==> config.mk <==
export PLATFORM = asap7
export DESIGN_NAME = cpu_run_controller
export DESIGN_NICKNAME = d
export VERILOG_FILES = /design/src/rtl/cpu_run_controller.sv
export SDC_FILE = /design/constraint.sdc
export NUM_CORES = 1
export LEC_CHECK = 0
export BUFFER_PORTS_ARGS = -buffer_cell BUFx4_ASAP7_75t_R
export CAP_MARGIN = 20
export CORE_MARGIN = 1.2
export CORE_UTILIZATION = 30
export CORNER = TC
export CTS_CLUSTER_DIAMETER = 50
export DETAILED_ROUTE_END_ITERATION = 10
export GPL_TIMING_DRIVEN = 0
export MAX_ROUTING_LAYER = M5
export SYNTH_ARGS = -nofsm -noshare
export SYNTH_HDL_FRONTEND = slang
export SYNTH_SLANG_ARGS = --single-unit
==> constraint.sdc <==
# times in ps, capacitances in fF
create_clock -name clk -period 575 [get_ports clk]
set_clock_uncertainty 5 [all_clocks]
set_input_delay 172.5 -clock clk [delete_from_list [all_inputs] [get_ports clk]]
set_output_delay 172.5 -clock clk [all_outputs]
set_load 1 [all_outputs]
==> src/rtl/cpu_run_controller.sv <==
// Run-lifecycle sequencer for the pipelined CPU: holds the core in reset, loads imem
// through a valid/ready stream, runs until end_program (plus a drain window) or timeout.
module cpu_run_controller #(
    parameter int ADDR_W       = 8,
    parameter int DRAIN_CYCLES = 5,
    parameter int CNT_W        = 32,
    parameter int TIMEOUT      = 1000000
) (
    input  logic              clk,
    input  logic              reset,
    input  logic              start,
    input  logic              load_valid,
    input  logic [31:0]       load_data,
    input  logic              load_last,
    output logic              load_ready,
    output logic              imem_we,
    output logic [ADDR_W-1:0] imem_addr,
    output logic [31:0]       imem_wdata,
    output logic              cpu_reset,
    input  logic              end_program,
    output logic [CNT_W-1:0]  cycle_count,
    output logic              busy,
    output logic              done,
    output logic              timeout
);

    // state | meaning
    // IDLE  | core held in reset, waiting for start
    // LOAD  | accepting program words into imem
    // ARM   | final imem write lands, core still in reset
    // RUN   | core released, counting cycles
    // DRAIN | end_program seen, letting the pipeline empty
    // DONE  | core held in reset, results held
    typedef enum logic [2:0] {
        S_IDLE, S_LOAD, S_ARM, S_RUN, S_DRAIN, S_DONE
    } state_t;

    localparam int                  DRAIN_W   = $clog2(DRAIN_CYCLES + 1);
    localparam logic [CNT_W-1:0]    TIMEOUT_C = CNT_W'(TIMEOUT);
    localparam logic [DRAIN_W-1:0]  DRAIN_C   = DRAIN_W'(DRAIN_CYCLES);
    localparam logic [ADDR_W-1:0]   PTR_MAX   = '1;

    state_t              state;
    logic [ADDR_W-1:0]   ptr;
    logic [DRAIN_W-1:0]  drain_cnt;
    logic                handshake;
    logic [CNT_W-1:0]    cnt_inc;

    assign load_ready = (state == S_LOAD);
    assign handshake  = load_valid && load_ready;
    assign cnt_inc    = cycle_count + CNT_W'(1);

    always_ff @(posedge clk or posedge reset) begin
        if (reset) begin
            state       <= S_IDLE;
            ptr         <= '0;
            drain_cnt   <= '0;
            imem_we     <= 1'b0;
            imem_addr   <= '0;
            imem_wdata  <= '0;
            cpu_reset   <= 1'b1;
            cycle_count <= '0;
            busy        <= 1'b0;
            done        <= 1'b0;
            timeout     <= 1'b0;
        end else begin
            imem_we <= 1'b0;
            case (state)
                S_IDLE, S_DONE: begin
                    if (start) begin
                        state       <= S_LOAD;
                        ptr         <= '0;
                        cycle_count <= '0;
                        timeout     <= 1'b0;
                        done        <= 1'b0;
                        busy        <= 1'b1;
                    end
                end
                S_LOAD: begin
                    if (handshake) begin
                        imem_we    <= 1'b1;
                        imem_addr  <= ptr;
                        imem_wdata <= load_data;
                        ptr        <= ptr + ADDR_W'(1);
                        // a full memory ends the load; the pointer is never reused
                        if (load_last || ptr == PTR_MAX) begin
                            state <= S_ARM;
                        end
                    end
                end
                S_ARM: begin
                    state     <= S_RUN;
                    cpu_reset <= 1'b0;
                end
                S_RUN: begin
                    cycle_count <= cnt_inc;
                    if (end_program) begin
                        state     <= S_DRAIN;
                        drain_cnt <= DRAIN_C;
                    end else if (cnt_inc == TIMEOUT_C) begin
                        state     <= S_DONE;
                        timeout   <= 1'b1;
                        done      <= 1'b1;
                        cpu_reset <= 1'b1;
                        busy      <= 1'b0;
                    end
                end
                S_DRAIN: begin
                    if (drain_cnt == DRAIN_W'(1)) begin
                        state     <= S_DONE;
                        done      <= 1'b1;
                        cpu_reset <= 1'b1;
                        busy      <= 1'b0;
                    end else begin
                        drain_cnt <= drain_cnt - DRAIN_W'(1);
                    end
                end
                default: begin
                    state <= S_IDLE;
                end
            endcase
        end
    end

endmodule

; ---- Word-level counts from Yosys, hierarchy flattened
; Cells that the tools add are included.
; W data, S select, Z words.
[classes]
add_sub_neg = 3
n_eq_ne = 17
muxes = 29
reduce_logical = 17
[ops]
columns = cell, n
row1 = $pmux W32 S2, 1
row2 = $add A32 B1 Y32 const B, 1
row3 = $eq A32 B20 Y1 const B, 1
row4 = $mux W32, 1
row5 = $mux W3, 8
row6 = $mux W8, 2
row7 = $pmux W8 S2, 1
row8 = $pmux W3 S5, 1
row9 = $ne A2 B2 Y1 const B, 6
row10 = $mux W1, 10
row11 = $reduce_and A5 Y1, 2
row12 = $pmux W1 S3, 3
row13 = $add A8 B1 Y8 const B, 1
row14 = $eq A8 B8 Y1 const B, 1
row15 = $reduce_and A4 Y1, 2
row16 = $eq A3 B1 Y1 const B, 2
row17 = $eq A3 B2 Y1 const B, 2
row18 = $eq A3 B3 Y1 const B, 2
row19 = $pmux W3 S2, 1
row20 = $reduce_and A3 Y1, 2
row21 = $reduce_bool A2 Y1, 3
row22 = $reduce_bool A3 Y1, 2
row23 = $ne A2 B1 Y1 const B, 2
row24 = $reduce_and A2 Y1, 2
row25 = 7 further kinds, 7
[word_totals]
regBits = 91
input_bits = 38
out_inout_bits = 78
wordCells = 77

; ---- Longest topological paths before layout
; Gate-level depths: netlist of the first run.
[logic_depth]
depth_word = 5
mapped_depth = 10

; ---- Least setup slack after synthesis of the first run
; OpenSTA, ideal clock, no wires.
[synth_timing]
path_kind = register -> register
start = reg cycle_count[10]
end = reg done
setup_ps = 19.0
t_arrival_ps = 378.1
required_time_ps = 551.0
setup_slack_ps = 172.9
path_stages_with_launch = 10
n_path_buf = 2
synth_period_minus_slack_ps = 402.1
path_cell_list = DFFASRHQNx1 > OR4x1 > BUFx6f > OR3x1 > BUFx6f > OR3x2 > XNOR2x2 > AND5x2 > AND4x2 > OA31x2
[synth_between]
elab_chain_len = 4
[synth_rtl]
columns = element, line
row1 = from (decl), 21  ; output logic [CNT_W-1:0] cycle_count,
row2 = from (signal assigned), 96  ; cycle_count <= cnt_inc;
row3 = $add A32 B1 Y32, 51  ; assign cnt_inc = cycle_count + CNT_W'(1);
row4 = $eq A32 B20 Y1, 100  ; end else if (cnt_inc == TIMEOUT_C) begin
row5 = $ne A2 B2 Y1 (no line), n/a
row6 = $reduce_and A5 Y1 (no line), n/a
row7 = to (signal assigned), 64  ; done <= 1'b0;
row8 = to (signal assigned), 103  ; done <= 1'b1;
row9 = to (signal assigned), 111  ; done <= 1'b1;
row10 = to (decl), 23  ; output logic done,
; No other way between the ends.
; A chain may end at the register's enable or synchronous reset.

; ---- Worst setup path after layout of the first run
[layout_timing]
start = reg state[1]
end = out load_ready
[layout_between]
elab_chain_len = 1
[layout_rtl]
columns = element, line
row1 = from (decl), 43  ; state_t state;
row2 = from (signal assigned), 55  ; state <= S_IDLE;
row3 = from (signal assigned), 71  ; state <= S_LOAD;
row4 = from (signal assigned), 87  ; state <= S_ARM;
row5 = $eq A3 B1 Y1, 49  ; assign load_ready = (state == S_LOAD);
row6 = to (decl), 15  ; output logic load_ready,
; No other way between the ends.

==> impl_metrics.toml, run 1 <==
[setup_path]
worstReg2RegStart = "cycle_count[7]"
crit_fanout = 10
crit_arrival_ps = 316
rr_endpoint = "done"
crit_required_ps = 398
reg2reg_slack_ps = 144
critPathLaunch = "state[1]"
reg2reg_depth = 9
cp-start-kind = "register"
end_kind = "output pin"
crit_type = "reg -> out"
cp-endpoint = "load_ready"

[die]
start_util = 0.308
fp.dieW_um = 18.4
row_count = 58
ios = 116
die_h_um = 18.4
dieArea_um2 = 338
core_area_um2 = 249

[yosys]
syn_avg_cell_area_um2 = 0.138
synth_cells = 558
yosys.area.top_type = "DFFASRHQNx1"
synth_top_area_share = 0.449
synth_area_leaders = "DFFASRHQNx1 (45%), AO21x1 (7.6%), OA21x2 (7.2%)"
ys_types = 39
synth_seq_cells = 91
async_flop_share = 1.00
ys_warn_count = 1
ys_seq_area_frac = 0.449
syn_area_um2 = 76.7
synthFlopType = "DFFASRHQNx1"

[min_path]
hold_class = "reg -> reg"

[final_layout]
area_growth_pct = 28.7
final_common_cell = "BUFx4"
insertedDiodeCount = 0
fin_area_um2 = 98.8
drive_above_1_share = 0.344
fillCellCount = 1244
layout.cells.non_filler = 896
final_nets = 813
layout_common_cells = "BUFx4 (123), DFFASRHQNx1 (91), TIEHIx1 (91)"

[placed_design]
placed_cell_area_um2 = 96.6
finalWeightedCongestion = 0.602
port_buffers = 114
place_inst = 880
hpwl_mm = 1.43

[global_route]
grt_usage = 0.0890
grt_pass1_wl_mm = 2.99
grt_overflow = 0
grt_pass1_vias = 5408
grt_start_max_net_pins = 46

[sta]
final.min_clock_period_ps = 493
setup_viol = 0
timing.final.crit_share = 0.858
slew_headroom = 0.728
hold_ws_ps = 52.1
rsz0062_at_grt = "false"
finalHoldViolCount = 0
slew_violations = 0
fmaxAchievable_mhz = 2030
worstMarginPinSlew_ps = 87.2

[clock_tree]
cts_setup_buffers = 0
cts_tree = "built"
cts.hold.buffers_added = 0
clock_sinks = 91
clockBufferDepth = 2
path_clk_slew_ps = 32
h-tree-depth = 3
cts_root_buffer = "BUFx4"
ctsResizeCount = 0
cts_buffers = 9
clk_latency_ps = 68

[detailed_routing]
dr.pass1.iters = 4
routed_via_density = 6.63
remaining_drc_errors = 0
final_antenna_net_count = 0
drtIter0Drc = 126
routedWlPerCell_um = 2.12
vias = 5943
wirelength_mm = 1.90

[power_and_ir_drop]
cellLeakagePower_uw = 0.0783
p_per_area_nw_per_um2 = 8470
peakVddDrop_uv = 3620
clockPowerShare = 0.138
pwr-share-comb = 0.543
p_sw_uw = 315
seqPwrFrac = 0.320
swShare = 0.376
internal_power_uw = 522

[status]
outcome = "finished clean"

[job]
maxCapViolations = 0
final cells by class:
class | count | area, µm² | area share
clock buffer | 9 | 0.919 | 0.00930
tie | 91 | 3.98 | 0.0403
tap | 116 | 3.38 | 0.0342
sequential | 91 | 34.5 | 0.349
buffer | 35 | 2.99 | 0.0303
clock inverter | 7 | 1.24 | 0.0125
multi-input combinational | 341 | 35.3 | 0.357
timing repair buffer | 116 | 12.5 | 0.127
inverter | 90 | 3.97 | 0.0402
power by group through the flow:
stage / Clock, µW / Sequential, µW / Combinational (µW)
floorplan: 0 / 271 / 317
CTS: 118 / 268 / 459
global placement: 0 / 274 / 453
finish: 115 / 268 / 454
global route: 124 / 271 / 479
detailed placement: 0 / 274 / 458
registers in the layout, indices dropped and copies added, names as in the netlist, 3 cells and up:
| register | count |
|---|---|
| cycle_count | 32 |
| ptr | 8 |
| drain_cnt | 3 |
| imem_addr | 8 |
| imem_wdata | 32 |
| state | 3 |
critical path: stages (launching register included):
cell and delay (ps):
DFFASRHQNx1 59, BUFx2 35, NAND2x1 24, NOR2x1 17
BUFx2 36, BUFx2 38, BUFx4 35
worst min path at each step:
stage / start / end / slack [ps] / depth (start not counted)
after floorplan: imem_addr[0] / imem_addr[0] / 51 / 1
after global placement: imem_addr[0] / imem_addr[0] / 53 / 1
after detailed placement: imem_addr[0] / imem_addr[0] / 54 / 1
after CTS: imem_addr[0] / imem_addr[0] / 52 / 1
after global routing: imem_addr[0] / imem_addr[0] / 53 / 1
final: imem_addr[0] / imem_addr[0] / 52 / 1
per-layer routing:
| metal | routed length [µm] | share of wire | track usage |
|---|---|---|---|
| M3 | 863 | 0.45 | 0.126 |
| M5 | 37 | 0.019 | 0.0120 |
| M2 | 847 | 0.45 | 0.176 |
| M4 | 152 | 0.080 | 0.0208 |
| M7 | 0 | 0 | - |
| M6 | 0 | 0 | - |
cells by family after synthesis:
kind of cell	count (synthesis)	synth area share
buffers and inverters	125	0.0902
adder cells (fa/ha/maj)	1	0.00171
AO/OA/AOI/OAI	171	0.235
flip-flops	91	0.449
XOR/XNOR	14	0.0293
AND/OR/NAND/NOR	155	0.194
other	1	0.000570
synthesized netlist by cell type (4+ instances only):
master       instances
NOR3x1               4
INVx1               90
AND2x2               6
AOI21x1              6
OR3x1               32
AO32x1               5
OR4x1               19
AO31x2               4
AO21x1              67
AOI22x1              4
OAI21x1             23
DFFASRHQNx1         91
AND4x1               5
AND3x1              25
AND5x1               7
XNOR2x2             12
OR2x2               13
NOR2x1              15
OA21x2              54
BUFx2               29
NAND2x1             21
through the flow:
stage                     utilization  TNS [ps]  power (µW)  setup WS (ps)
after floorplan                     -         0         589           50.2
after global placement          0.384     -80.9         728          -80.9
after detailed placement        0.387         0         731            146
after CTS                       0.396         0         845           78.3
after global routing            0.396         0         873           65.7
final                           0.396         0         837           81.8
No activity file was read; power rests on OpenSTA's default activity.
==> run 2, diff against run 1 <==
CTS_BUF_LIST = BUFx8_ASAP7_75t_R BUFx16f_ASAP7_75t_R   (was default)
==> impl_metrics.toml, run 2 (synthesis results as in run 1) <==
[global_route]
grt_pass1_vias = 5428
top_usage_layer = "M2"
grt_overflow = 0
use_m2 = 0.177
grt_usage = 0.0891
use_m3 = 0.126
m4_usage = 0.0172
grt_pass1_wl_mm = 2.99
grt_start_max_net_pins = 46

[clock_tree]
clockBufferDepth = 2
cts_root_buffer = "BUFx8"
ctsResizeCount = 0
h-tree-depth = 3
clk_latency_ps = 58
cts_tree = "built"
path_clk_slew_ps = 21
cts_buffers = 9
cts_setup_buffers = 0
cts.hold.buffers_added = 0
clock_sinks = 91

[final_layout]
fin_area_um2 = 99.4
insertedDiodeCount = 0
fillCellCount = 1241
layout_common_cells = "BUFx4 (114), DFFASRHQNx1 (91), TIEHIx1 (91)"
drive_above_1_share = 0.344
post-route-util = 0.399
final_common_cell = "BUFx4"
multi_input_area_um2 = 35.3
top_regs = "cycle_count: 32 flops, imem_wdata: 32 flops"
area_growth_pct = 29.5
layout.cells.non_filler = 896
ff_latch_area_um2 = 34.5
final_nets = 813

[sta]
slew_violations = 0
setup_viol = 0
setup_tns_ps = 0
timing.final.crit_share = 0.833
final.min_clock_period_ps = 479
finalHoldViolCount = 0
rsz0062_at_grt = "false"
fmaxAchievable_mhz = 2090
slew_headroom = 0.726
worstMarginPinSlew_ps = 87.5

[setup_path]
reg2reg_depth = 9
cp_cell_sequence = "BUFx2, NAND2x1, NOR2x1, BUFx2, BUFx2, BUFx4"
crit_path_top_delay_cell = "DFFASRHQNx1"
crit_arrival_ps = 302
end_kind = "output pin"
crit_required_ps = 398
cpMostUsedCell = "BUFx2"
reg2reg_slack_ps = 145
crit_type = "reg -> out"
rr_endpoint = "done"
cp-start-kind = "register"
critical-path-max-stage-delay_ps = 56
worstReg2RegStart = "cycle_count[6]"
crit_fanout = 10

[placed_design]
hpwl_mm = 1.43
place_inst = 880
placed_cell_area_um2 = 96.6
port_buffers = 114
finalWeightedCongestion = 0.602

[detailed_routing]
dr.pass1.iters = 4
vias = 5938
final_antenna_net_count = 0
routed_via_density = 6.63
drtIter0Drc = 124
wirelength_mm = 1.90
routedWlPerCell_um = 2.12
remaining_drc_errors = 0

[die]
core_area_um2 = 249
row_count = 58
dieArea_um2 = 338
start_util = 0.308
ios = 116
die_h_um = 18.4
fp.dieW_um = 18.4

[min_path]
worstHoldPathCells = 1
holdPathEnd = "imem_addr[0]"
min-delay-start = "imem_addr[0]"
hold_class = "reg -> reg"

[power_and_ir_drop]
p_sw_uw = 317
internal_power_uw = 548
cellLeakagePower_uw = 0.0793
clockPowerShare = 0.165
peakVddDrop_uv = 3800
seqPwrFrac = 0.311
pwr-share-comb = 0.525
power_uw = 864
p_per_area_nw_per_um2 = 8690
swShare = 0.366

[status]
outcome = "finished clean"

[job]
maxCapViolations = 0
==> run 2: power by group through the flow <==
stage	combinational, µW	sequential [µW]	clock [µW]
4_1_cts	459	269	145
5_1_grt	479	272	151
6_report	454	269	142
2_1_floorplan	317	271	0
3_5_place_dp	458	274	0
3_3_place_gp	453	274	0
==> run 2: worst max-delay path by stage <==
stage | start | to | slack, ps | depth (start not counted)
6_report | state[1] | load_ready | 96 | 6
5_1_grt | state[1] | load_ready | 82 | 6
4_1_cts | state[1] | load_ready | 93 | 6
3_5_place_dp | load_valid | imem_addr[1] | 146 | 6
3_3_place_gp | reset | cpu_reset | -81 | 2
2_1_floorplan | reset | cpu_reset | 50 | 1
==> run 2: worst max-delay path: cells and delay by family, from the launching register on <==
family | cells | cell delay (ps)
flops | 1 | 56
buf+inv | 4 | 143
simple gates | 2 | 41
==> run 2: final cells by class <==
class                   count  area share
multi-input cells         341       0.355
flip-flops and latches     91       0.347
repair buffers            116       0.126
tie cells                  91      0.0400
inverters                  90      0.0399
well taps                 116      0.0340
plain buffers              35      0.0301
clock buffers               9      0.0158
clock inverters             7      0.0125
==> run 2: per-layer routing <==
layer / wire length (µm) / up-vias
M7: 0 / -
M6: 0 / 0
M5: 43 / 0
M4: 143 / 44
M3: 857 / 299
M2: 855 / 3352
M1: - / 2243
==> run 2: metrics by stage <==
stage,setup WS (ps),hold WS [ps]
after floorplan,50.2,51.2
after global placement,-80.9,53.1
after detailed placement,146,53.5
after CTS,92.5,53.0
after global routing,82.0,54.1
final,95.9,52.9
==> run 3, diff against run 2 <==
clock period = 420 ps   (was 575 ps; I/O delays follow)
==> impl_metrics.toml, run 3 (synthesis results as in run 1) <==
[sta]
rsz0062_at_grt = "true"
worstMarginPinSlew_ps = 90.2
timing.final.crit_share = 0.989
setup_viol = 0
slew_headroom = 0.718
slew_violations = 0
finalHoldViolCount = 0
final.min_clock_period_ps = 415
fmaxAchievable_mhz = 2410

[detailed_routing]
final_antenna_net_count = 0
drtIter0Drc = 110
remaining_drc_errors = 0
routed_via_density = 6.63
wirelength_mm = 1.91
routedWlPerCell_um = 2.12
vias = 5976
dr.pass1.iters = 3

[clock_tree]
clockBufferDepth = 2
cts_tree = "built"
path_clk_slew_ps = 19
clk_latency_ps = 57
cts_buffers = 9
h-tree-depth = 3
clock_sinks = 91
cts.hold.buffers_added = 0
cts_root_buffer = "BUFx8"

[setup_path]
crit_arrival_ps = 451
cp-start-kind = "register"
crit_type = "reg -> reg"
crit_required_ps = 456
end_kind = "register"
crit_fanout = 9

[power_and_ir_drop]
power_uw = 1170
peakVddDrop_uv = 4580
p_per_area_nw_per_um2 = 11800
cellLeakagePower_uw = 0.0803

[placed_design]
port_buffers = 114
hpwl_mm = 1.45
place_inst = 880
finalWeightedCongestion = 0.606

[min_path]
hold_class = "reg -> reg"

[die]
core_area_um2 = 249
ios = 116
start_util = 0.308
dieArea_um2 = 338
die_h_um = 18.4
row_count = 58
fp.dieW_um = 18.4

[final_layout]
layout_common_cells = "BUFx4 (114), DFFASRHQNx1 (91), TIEHIx1 (91)"
drive_above_1_share = 0.346
area_growth_pct = 29.4
top_regs = "cycle_count: 32 flops, imem_wdata: 32 flops"
final_nets = 818
final_common_cell = "BUFx4"
layout.cells.non_filler = 901
insertedDiodeCount = 0

[global_route]
grt_pass1_wl_mm = 2.94
grt_overflow = 0
grt_pass1_vias = 5422
grt_usage = 0.0877
grt_start_max_net_pins = 46

[job]
maxCapViolations = 0

[status]
outcome = "finished clean"
## run 3: layout make-up
class                   instances  area [µm²]
flip-flops and latches         91        34.5
tie cells                      91        3.98
multi-input cells             341        35.3
repair buffers                122        13.0
fillers                      1281         150
plain buffers                  34        2.93
inverters                      90        3.97
clock buffers                   9        1.57
clock inverters                 7       0.656
well taps                     116        3.38
## run 3: what timing repair did
item,4_1_cts,5_1_grt
setup buffers,5,1
gates resized for setup,0,1
setup endpoints to repair,2,2
pin swaps,0,1
endpoints found under the hold margin,0,0
## run 3: power by group
group,switching [µW],internal (µW),leakage [µW]
combinational,290,332,0.0622
sequential,36.4,332,0.0151
clock,99.1,82.3,0.00294
total,425,746,0.0803
## run 3: final timing paths
kind / startpoint / end / slack (ps) / cells past startpoint
setup / recovery: cycle_count[4] / done / 5 / 9
hold / removal: imem_addr[0] / imem_addr[0] / 53 / 1
setup reg to reg: cycle_count[4] / done / 5 / 9
hold reg to reg: imem_addr[0] / imem_addr[0] / 53 / 1
max in group asynchronous: reset / cpu_reset / 270 / 3
min in group asynchronous: reset / drain_cnt[2] / 71 / 2
## run 3: per-layer routing
layer	up-vias	wire length, µm	GRT usage
M5	0	49	0.0170
M6	0	0	-
M2	3361	825	0.165
M4	46	143	0.0202
M3	316	890	0.128
M1	2253	-	-
M7	-	0	-
## run 3: worst max-delay path, stage by stage, from the launching register on
cell and delay [ps]:
DFFASRHQNx1 76, OR3x1 36, BUFx2 31, OR3x1 36, BUFx6f 23, OR3x1 39
XNOR2x2 38, AND5x2 44, AND4x2 39, OA31x2 29
## run 3: through the flow
| step | worst slack, ps | instance area [µm²] | hold WS, ps | util | TNS (ps) |
|---|---|---|---|---|---|
| 3_3_place_gp | -4.06 | 95.7 | 53.1 | 0.384 | -4.06 |
| 5_1_grt | -4.57 | 99.3 | 54.3 | 0.398 | -4.57 |
| 3_5_place_dp | -5.50 | 96.6 | 53.6 | 0.387 | -5.50 |
| 6_report | 4.80 | 99.3 | 52.8 | 0.398 | 0 |
| 2_1_floorplan | 17.9 | 80.7 | 51.2 | - | 0 |
| 4_1_cts | 0.774 | 99.2 | 53.0 | 0.398 | 0 |
